### config.mk
export PLATFORM = asap7
export DESIGN_NAME = led_strip_sched_flat
export DESIGN_NICKNAME = d
export VERILOG_FILES = /design/src/rtl/led_strip_sched_if.sv /design/src/rtl/led_strip_sched.sv /design/src/flat_wrapper.sv
export SDC_FILE = /design/constraint.sdc
export NUM_CORES = 2
export LEC_CHECK = 0
export BUFFER_PORTS_ARGS = -buffer_cell BUFx2_ASAP7_75t_R
export CAP_MARGIN = 20
export CORE_ASPECT_RATIO = 0.75
export CORE_MARGIN = 1
export CORE_UTILIZATION = 40
export CORNER = TC
export CTS_CLUSTER_SIZE = 28
export DETAILED_ROUTE_END_ITERATION = 6
export GPL_ROUTABILITY_DRIVEN = 0
export HOLD_SLACK_MARGIN = 2.0
export PLACE_DENSITY = 0.64
export REMOVE_ABC_BUFFERS = 1
export SETUP_SLACK_MARGIN = 50.0
export SLEW_MARGIN = 20
export SYNTH_ARGS = -nofsm -noshare
export SYNTH_HDL_FRONTEND = slang
export SYNTH_SLANG_ARGS = --single-unit
### constraint.sdc
# times in ps, capacitances in fF
create_clock -name PCLK -period 2750 [get_ports PCLK]
set_input_delay 412.5 -clock PCLK [delete_from_list [all_inputs] [get_ports PCLK]]
set_output_delay 412.5 -clock PCLK [all_outputs]
set_load 0.5 [all_outputs]
### src/rtl/led_strip_sched_if.sv
// Bus bundle for led_strip_sched: APB3 register port plus the pixel stream to the
// bit-level LED encoder and the frame status lines.
interface led_strip_sched_if;
   logic        PSEL;
   logic        PENABLE;
   logic        PWRITE;
   logic [31:0] PADDR;
   logic [31:0] PWDATA;
   logic [31:0] PRDATA;
   logic        PREADY;
   logic        PSLVERR;
   logic [23:0] pix_data;
   logic        pix_valid;
   logic        pix_ready;
   logic        pix_last;
   logic        busy;
   logic        frame_done;

   modport slave (
      input  PSEL, PENABLE, PWRITE, PADDR, PWDATA, pix_ready,
      output PRDATA, PREADY, PSLVERR, pix_data, pix_valid, pix_last, busy, frame_done
   );

   modport master (
      output PSEL, PENABLE, PWRITE, PADDR, PWDATA, pix_ready,
      input  PRDATA, PREADY, PSLVERR, pix_data, pix_valid, pix_last, busy, frame_done
   );
endinterface

### src/rtl/led_strip_sched.sv
// LED strip frame scheduler: double-buffered pixel colours behind an APB3 slave,
// streamed pixel by pixel into the encoder, followed by a timed latch gap.
module led_strip_sched #(
   parameter int NUM_LEDS     = 15,
   parameter int RESET_CYCLES = 50000,
   parameter int SLOT         = 8
) (
   input logic              PCLK,
   input logic              PRESET,
   led_strip_sched_if.slave bus
);
   localparam int IW = (NUM_LEDS > 1) ? $clog2(NUM_LEDS) : 1;
   localparam int CW = $clog2(RESET_CYCLES + 1);
   localparam logic [IW-1:0] LAST_IDX = IW'(NUM_LEDS - 1);
   localparam logic [CW-1:0] GAP_END  = CW'(RESET_CYCLES - 1);

   typedef enum logic [1:0] {IDLE, SEND, LATCH} state_t;
   state_t state, state_nxt;

   logic          enable, auto_repeat, pending, aborted;
   logic [7:0]    frame_cnt;
   logic [IW-1:0] idx;
   logic [CW-1:0] gap_cnt;
   logic [23:0]   staging [NUM_LEDS];
   logic [23:0]   active  [NUM_LEDS];

   logic       slot_hit, wr, rd, ctrl_sel, stat_sel, pix_sel;
   logic       ctrl_wr, start_wr, en_eff, busy, accept;
   logic [5:0] off, pix_off;
   logic       load, adv, abort, enter_latch, send, done;
   logic [31:0] rdata;

   assign slot_hit = (bus.PADDR[11:8] == 4'(SLOT));
   assign off      = bus.PADDR[7:2];
   assign wr       = bus.PSEL & bus.PENABLE & bus.PWRITE & slot_hit;
   assign rd       = bus.PSEL & ~bus.PWRITE & slot_hit;
   assign ctrl_sel = (off == 6'h00);
   assign stat_sel = (off == 6'h01);
   assign pix_sel  = (off >= 6'h10) && (off < 6'(16 + NUM_LEDS));
   assign pix_off  = off - 6'h10;

   // A CTRL write acts on the edge that commits it, so enable+start in one write
   // launches a frame straight from reset, and clearing enable aborts at once.
   assign ctrl_wr  = wr & ctrl_sel;
   assign start_wr = ctrl_wr & bus.PWDATA[2];
   assign en_eff   = ctrl_wr ? bus.PWDATA[0] : enable;
   assign busy     = (state != IDLE);
   assign accept   = (state == SEND) & bus.pix_ready;

   always_ff @(posedge PCLK or posedge PRESET) begin
      if (PRESET) state <= IDLE;
      else        state <= state_nxt;
   end

   // NOTE: every signal driven here gets a default first, so no path leaves one unassigned and no latch is inferred.
   always_comb begin
      state_nxt   = state;
      load        = 1'b0;
      adv         = 1'b0;
      abort       = 1'b0;
      enter_latch = 1'b0;
      send        = 1'b0;
      done        = 1'b0;
      case (state)
         IDLE: begin
            if (en_eff && (pending || start_wr)) begin
               load      = 1'b1;
               state_nxt = SEND;
            end
         end
         SEND: begin
            send = 1'b1;
            if (accept && idx == LAST_IDX) begin
               enter_latch = 1'b1;
               state_nxt   = LATCH;
            end else if (!en_eff) begin
               abort       = 1'b1;
               enter_latch = 1'b1;
               state_nxt   = LATCH;
            end else if (accept) begin
               adv = 1'b1;
            end
         end
         LATCH: begin
            if (gap_cnt == GAP_END) begin
               done = ~aborted;
               if (en_eff && (pending || auto_repeat)) begin
                  load      = 1'b1;
                  state_nxt = SEND;
               end else begin
                  state_nxt = IDLE;
               end
            end
         end
         default: state_nxt = IDLE;
      endcase
   end

   always_ff @(posedge PCLK or posedge PRESET) begin
      if (PRESET) begin
         enable      <= 1'b0;
         auto_repeat <= 1'b0;
         pending     <= 1'b0;
         aborted     <= 1'b0;
         frame_cnt   <= '0;
         idx         <= '0;
         gap_cnt     <= '0;
         // NOTE: both buffers are flop arrays that must read back 0 after reset, so they are cleared here; a RAM-based buffer could not be.
         for (int i = 0; i < NUM_LEDS; i++) begin
            staging[i] <= '0;
            active[i]  <= '0;
         end
      end else begin
         if (ctrl_wr) begin
            enable      <= bus.PWDATA[0];
            auto_repeat <= bus.PWDATA[1];
         end
         if (load || abort)           pending <= 1'b0;
         else if (start_wr && busy)   pending <= 1'b1;

         for (int i = 0; i < NUM_LEDS; i++)
            if (wr && pix_sel && pix_off == 6'(i)) staging[i] <= bus.PWDATA[23:0];

         if (load) begin
            // NOTE: non-blocking copy, so a staging write on this same edge is not seen by the frame being loaded.
            for (int i = 0; i < NUM_LEDS; i++) active[i] <= staging[i];
            idx <= '0;
         end else if (adv) begin
            idx <= idx + IW'(1);
         end

         if (enter_latch) begin
            gap_cnt <= '0;
            aborted <= abort;
         end else if (state == LATCH) begin
            gap_cnt <= gap_cnt + CW'(1);
         end

         if (done) frame_cnt <= frame_cnt + 8'd1;
      end
   end

   always_comb begin
      rdata = '0;
      if (rd) begin
         if (ctrl_sel)      rdata = {30'd0, auto_repeat, enable};
         else if (stat_sel) rdata = {16'd0, frame_cnt, 6'd0, pending, busy};
         else if (pix_sel)
            for (int i = 0; i < NUM_LEDS; i++)
               if (pix_off == 6'(i)) rdata = {8'd0, staging[i]};
      end
   end

   assign bus.PRDATA     = rdata;
   assign bus.PREADY     = 1'b1;
   assign bus.PSLVERR    = bus.PSEL & bus.PENABLE & slot_hit & ~(ctrl_sel | stat_sel | pix_sel);
   assign bus.pix_valid  = send;
   assign bus.pix_data   = send ? active[idx] : 24'd0;
   assign bus.pix_last   = send & (idx == LAST_IDX);
   assign bus.busy       = busy;
   assign bus.frame_done = done;
endmodule

### src/flat_wrapper.sv
// flat-port wrapper written by rule: the top's interface ports become plain ports
module led_strip_sched_flat 
#(
   parameter int NUM_LEDS     = 15,
   parameter int RESET_CYCLES = 50000,
   parameter int SLOT         = 8
)
  (PCLK, PRESET, bus_PSEL, bus_PENABLE, bus_PWRITE, bus_PADDR, bus_PWDATA, bus_pix_ready, bus_PRDATA, bus_PREADY, bus_PSLVERR, bus_pix_data, bus_pix_valid, bus_pix_last, bus_busy, bus_frame_done);
  led_strip_sched_if bus_i ();
  input logic PCLK;
  input logic PRESET;
  input wire logic [$bits(bus_i.PSEL)-1:0] bus_PSEL;
  input wire logic [$bits(bus_i.PENABLE)-1:0] bus_PENABLE;
  input wire logic [$bits(bus_i.PWRITE)-1:0] bus_PWRITE;
  input wire logic [$bits(bus_i.PADDR)-1:0] bus_PADDR;
  input wire logic [$bits(bus_i.PWDATA)-1:0] bus_PWDATA;
  input wire logic [$bits(bus_i.pix_ready)-1:0] bus_pix_ready;
  output wire logic [$bits(bus_i.PRDATA)-1:0] bus_PRDATA;
  output wire logic [$bits(bus_i.PREADY)-1:0] bus_PREADY;
  output wire logic [$bits(bus_i.PSLVERR)-1:0] bus_PSLVERR;
  output wire logic [$bits(bus_i.pix_data)-1:0] bus_pix_data;
  output wire logic [$bits(bus_i.pix_valid)-1:0] bus_pix_valid;
  output wire logic [$bits(bus_i.pix_last)-1:0] bus_pix_last;
  output wire logic [$bits(bus_i.busy)-1:0] bus_busy;
  output wire logic [$bits(bus_i.frame_done)-1:0] bus_frame_done;
  assign bus_i.PSEL = bus_PSEL;
  assign bus_i.PENABLE = bus_PENABLE;
  assign bus_i.PWRITE = bus_PWRITE;
  assign bus_i.PADDR = bus_PADDR;
  assign bus_i.PWDATA = bus_PWDATA;
  assign bus_i.pix_ready = bus_pix_ready;
  assign bus_PRDATA = bus_i.PRDATA;
  assign bus_PREADY = bus_i.PREADY;
  assign bus_PSLVERR = bus_i.PSLVERR;
  assign bus_pix_data = bus_i.pix_data;
  assign bus_pix_valid = bus_i.pix_valid;
  assign bus_pix_last = bus_i.pix_last;
  assign bus_busy = bus_i.busy;
  assign bus_frame_done = bus_i.frame_done;
  led_strip_sched #(.NUM_LEDS(NUM_LEDS), .RESET_CYCLES(RESET_CYCLES), .SLOT(SLOT)) u_core (.PCLK(PCLK), .PRESET(PRESET), .bus(bus_i));
endmodule
==> results.cfg <==
[outcome]
status = finished, final reports clean

[sta]
final_period_minus_worst_setup_slack_ps = 1234
clock-skew-final_ps = 9.98
report.final.setup_viol = 0
worst_slew_pin_slew_ps = 258
maximum_clock_rate_mhz = 810
slew_violations = 0
layout_setup_ws_ps = 1516
final_hold_viol_count = 0
post-route-period-util_pct = 44.9
setup-tns-final_ps = 0
setup_repair_after_global_routing_missed_its_margin = false
timing.slew.headroom_pct = 19.3

[yosys]
synth_sequential_area_ratio_pct = 50.2
synth_area_leaders = DFFASRHQNx1 50%, NAND2x1 11%, OA21x2 9.9%, AOI21x1 4.7%, AND2x2 4.6%
synth.distinct_cells = 34
syn_area_per_cell_sq_um = 0.151
yosys_warnings = 1
syn-instance-count = 3765
syn-cell-area_sq_um = 569
postSynthRegisterBits = 754
post-synth-top-area-cell = DFFASRHQNx1
post-synth-top-area-fraction_pct = 50.2

[critical_path]
crit_buf_inv = 3
worst-setup-path-type = in -> out
cpLargestDelayFamily = simple AND/OR/NAND/NOR gates
regToRegStartpoint = u_core.gap_cnt[5]
crit_path_top_delay_cell = BUFx3
worst_ep_arrival_time_ps = 822
critical_path.cell_chain = BUFx2 > NAND2x1 > OR4x1 > BUFx3 > OAI22x1 > OR4x1 > AND4x1 > OR4x1 > AO32x1 > BUFx2
startpoint = bus_PADDR[3]
crit_path_max_fanout = 25
cpMostUsedCell = OR4x1
worst_reg2reg_setup_slack_ps = 2016
critPathLaunchType = input pin
max_stage_delay_ps = 66
cp_endpoint_kind = output pin
critical_path_required_ps = 2338

[floorplanning]
std_cell_rows = 120
core-area_sq_um = 1410
die_w_um = 45.6
io-pin-count = 132
die_h_um = 34.7
initial_utilization_pct = 40.4
die-area_sq_um = 1580

[detailed_routing]
total_via_count_after_detailed_routing = 39500
wirelength_um = 14600
vias_per_cell = 8.32
route.antenna.remaining_nets = 0
initialDrtViolationCount = 961
avgRoutedWirePerCell_um = 3.08
remaining_routing_drc_violations = 0
drt_pass1_iterations = 4

[finish]
layout.cells.most_common_list = 755 x TIEHIx1, 754 x DFFASRHQNx1, 721 x NAND2x1, 555 x OA21x2, 297 x AND2x2
antenna_cell_count = 0
area_occupied_by_multi_input_gates_sq_um = 252
final_nets = 4484
area.sequential_sq_um = 286
fillers = 6891
fraction_of_layout_cells_with_a_size_suffix_above_1_pct = 30.1
most_common_cell_after_layout_fill_and_taps_aside = TIEHIx1
flow.area_growth_from_synthesis_pct = 10.1

[place]
dp.final_hpwl_um = 8420
dp_worst_setup_slack_ps = 1526
portBuffers = 92

[clocking]
cts_buffer_depth = 3
tritoncts = done
post-cts-setup-buffer-count = 0
htree_levels = 2
clock_latency_on_the_worst_skew_pair_ps = 89
cts_hold_buffers = 0
cts_buffers = 41
cts_sinks = 754
clock_transition_time_at_the_flip_flop_clock_pins_of_the_worst_setup_and_hold_paths_ps = 18
cts.root.buffer_cell = BUFx16f
resize_count_post_cts = 0

[power_and_ir_drop]
p_leak_nw = 554
power.density_cell_area_nw_per_um2 = 930
worst_ir_drop_vdd_mv = 0.765

[global_route]
grt.overflow.total = 0
number_of_global_route_vias_before_repair = 33000
grt_pass1_wl_um = 21100
largest_net_degree_at_the_start_of_global_routing = 137
global_router_s_overall_resource_usage_pct = 10.9

[job]
max_cap_violations = 0

[min_path]
min-delay-path-class = reg -> reg
min_from = u_core.active[37]
## per-layer routing
metal	GRT usage (%)	wire, um	vias up
M2	27.5	5400	23300
M6	0	0	0
M5	1.48	297	0
M3	21.8	7110	2713
M4	2.78	1830	225
M7	0	0	-
M1	-	-	13300
## cells by family (layout without fill, tap and decap cells)
family	count (synthesis)	count (layout)	share of synthesized area [%]
XOR/XNOR	13	13	0.366
flip-flops	754	754	50.2
buffers and inverters	503	422	5.55
AO/OA/AOI/OAI	1204	1204	23.8
AND/OR/NAND/NOR	1289	1289	20.1
other	2	763	0.0154
## synth_stat cells
master / n
XOR2x2: 12
OR4x1: 46
OAI21x1: 30
AO221x1: 15
AND2x4: 1
AO22x1: 1
AND3x1: 19
TIEHIx1: 1
XNOR2x2: 1
OR2x2: 14
NOR2x1: 44
AND5x1: 1
OAI22x1: 70
OR5x1: 10
AOI221x1: 7
INVx2: 1
AOI21x1: 227
TIELOx1: 1
AO32x1: 37
BUFx3: 19
OA211x2: 180
NAND2x1: 721
AND4x1: 25
OA21x2: 555
OA22x2: 19
AND2x2: 297
BUFx2: 301
OR3x1: 109
AOI211x1: 1
DFFASRHQNx1: 754
AO21x1: 49
INVx1: 182
OA222x2: 13
NOR3x1: 2
## metrics by stage
stage | cell area [sq um] | util, % | total power, mW | cells | hold slack, ps
6_report | 627 | 44.4 | 0.583 | 4746 | 55.9
4_1_cts | 624 | 44.3 | 0.582 | 4736 | 56.4
5_1_grt | 627 | 44.4 | 0.594 | 4746 | 57.3
2_1_floorplan | 579 | - | 0.304 | 4206 | 54.6
3_3_place_gp | 601 | 42.6 | 0.296 | 4660 | 56.4
3_5_place_dp | 602 | 42.7 | 0.296 | 4662 | 56.8
## worst paths after layout
kind	cells after the start	to
max	10	bus_PRDATA[15]
min	1	u_core.active[37]
max reg2reg	9	u_core.active[180]
min reg2reg	1	u_core.active[37]
max in group asynchronous	4	u_core.staging[250]
min in group asynchronous	2	u_core.active[126]
## sequential cells by signal, indices dropped and copies added (netlist names)
register and cells:
u_core.gap_cnt 16, u_core.active 360, u_core.enable 1, u_core.auto_repeat 1
u_core.pending 1, u_core.frame_cnt 8, u_core.staging 360, u_core.state 2
u_core.idx 4, u_core.aborted 1
## area by class of cell
type | count | share of cell area [%]
timing repair buffer | 165 | 2.57
clock buffer | 64 | 3.36
clock inverter | 10 | 0.268
inverter | 183 | 1.30
tap | 301 | 1.40
tie | 763 | 5.32
sequential | 754 | 45.6
multi-input combinational | 2506 | 40.2
## report_power, final
part	switching, mW	total (mW)	internal [mW]
logic	0.0253	0.0344	0.00881
clock network	0.120	0.292	0.172
registers	0.000311	0.256	0.256
total	0.146	0.583	0.436
## worst register-to-register path, stage delays in order (launching register included)
cell,delay (ps)
DFFASRHQNx1,74
INVx1,25
OR4x1,40
OR5x1,56
NOR3x1,22
OA21x2,75
BUFx3,84
BUFx6f,97
BUFx3,151
OA21x2,89
Power figures use the tool's default switching activity.
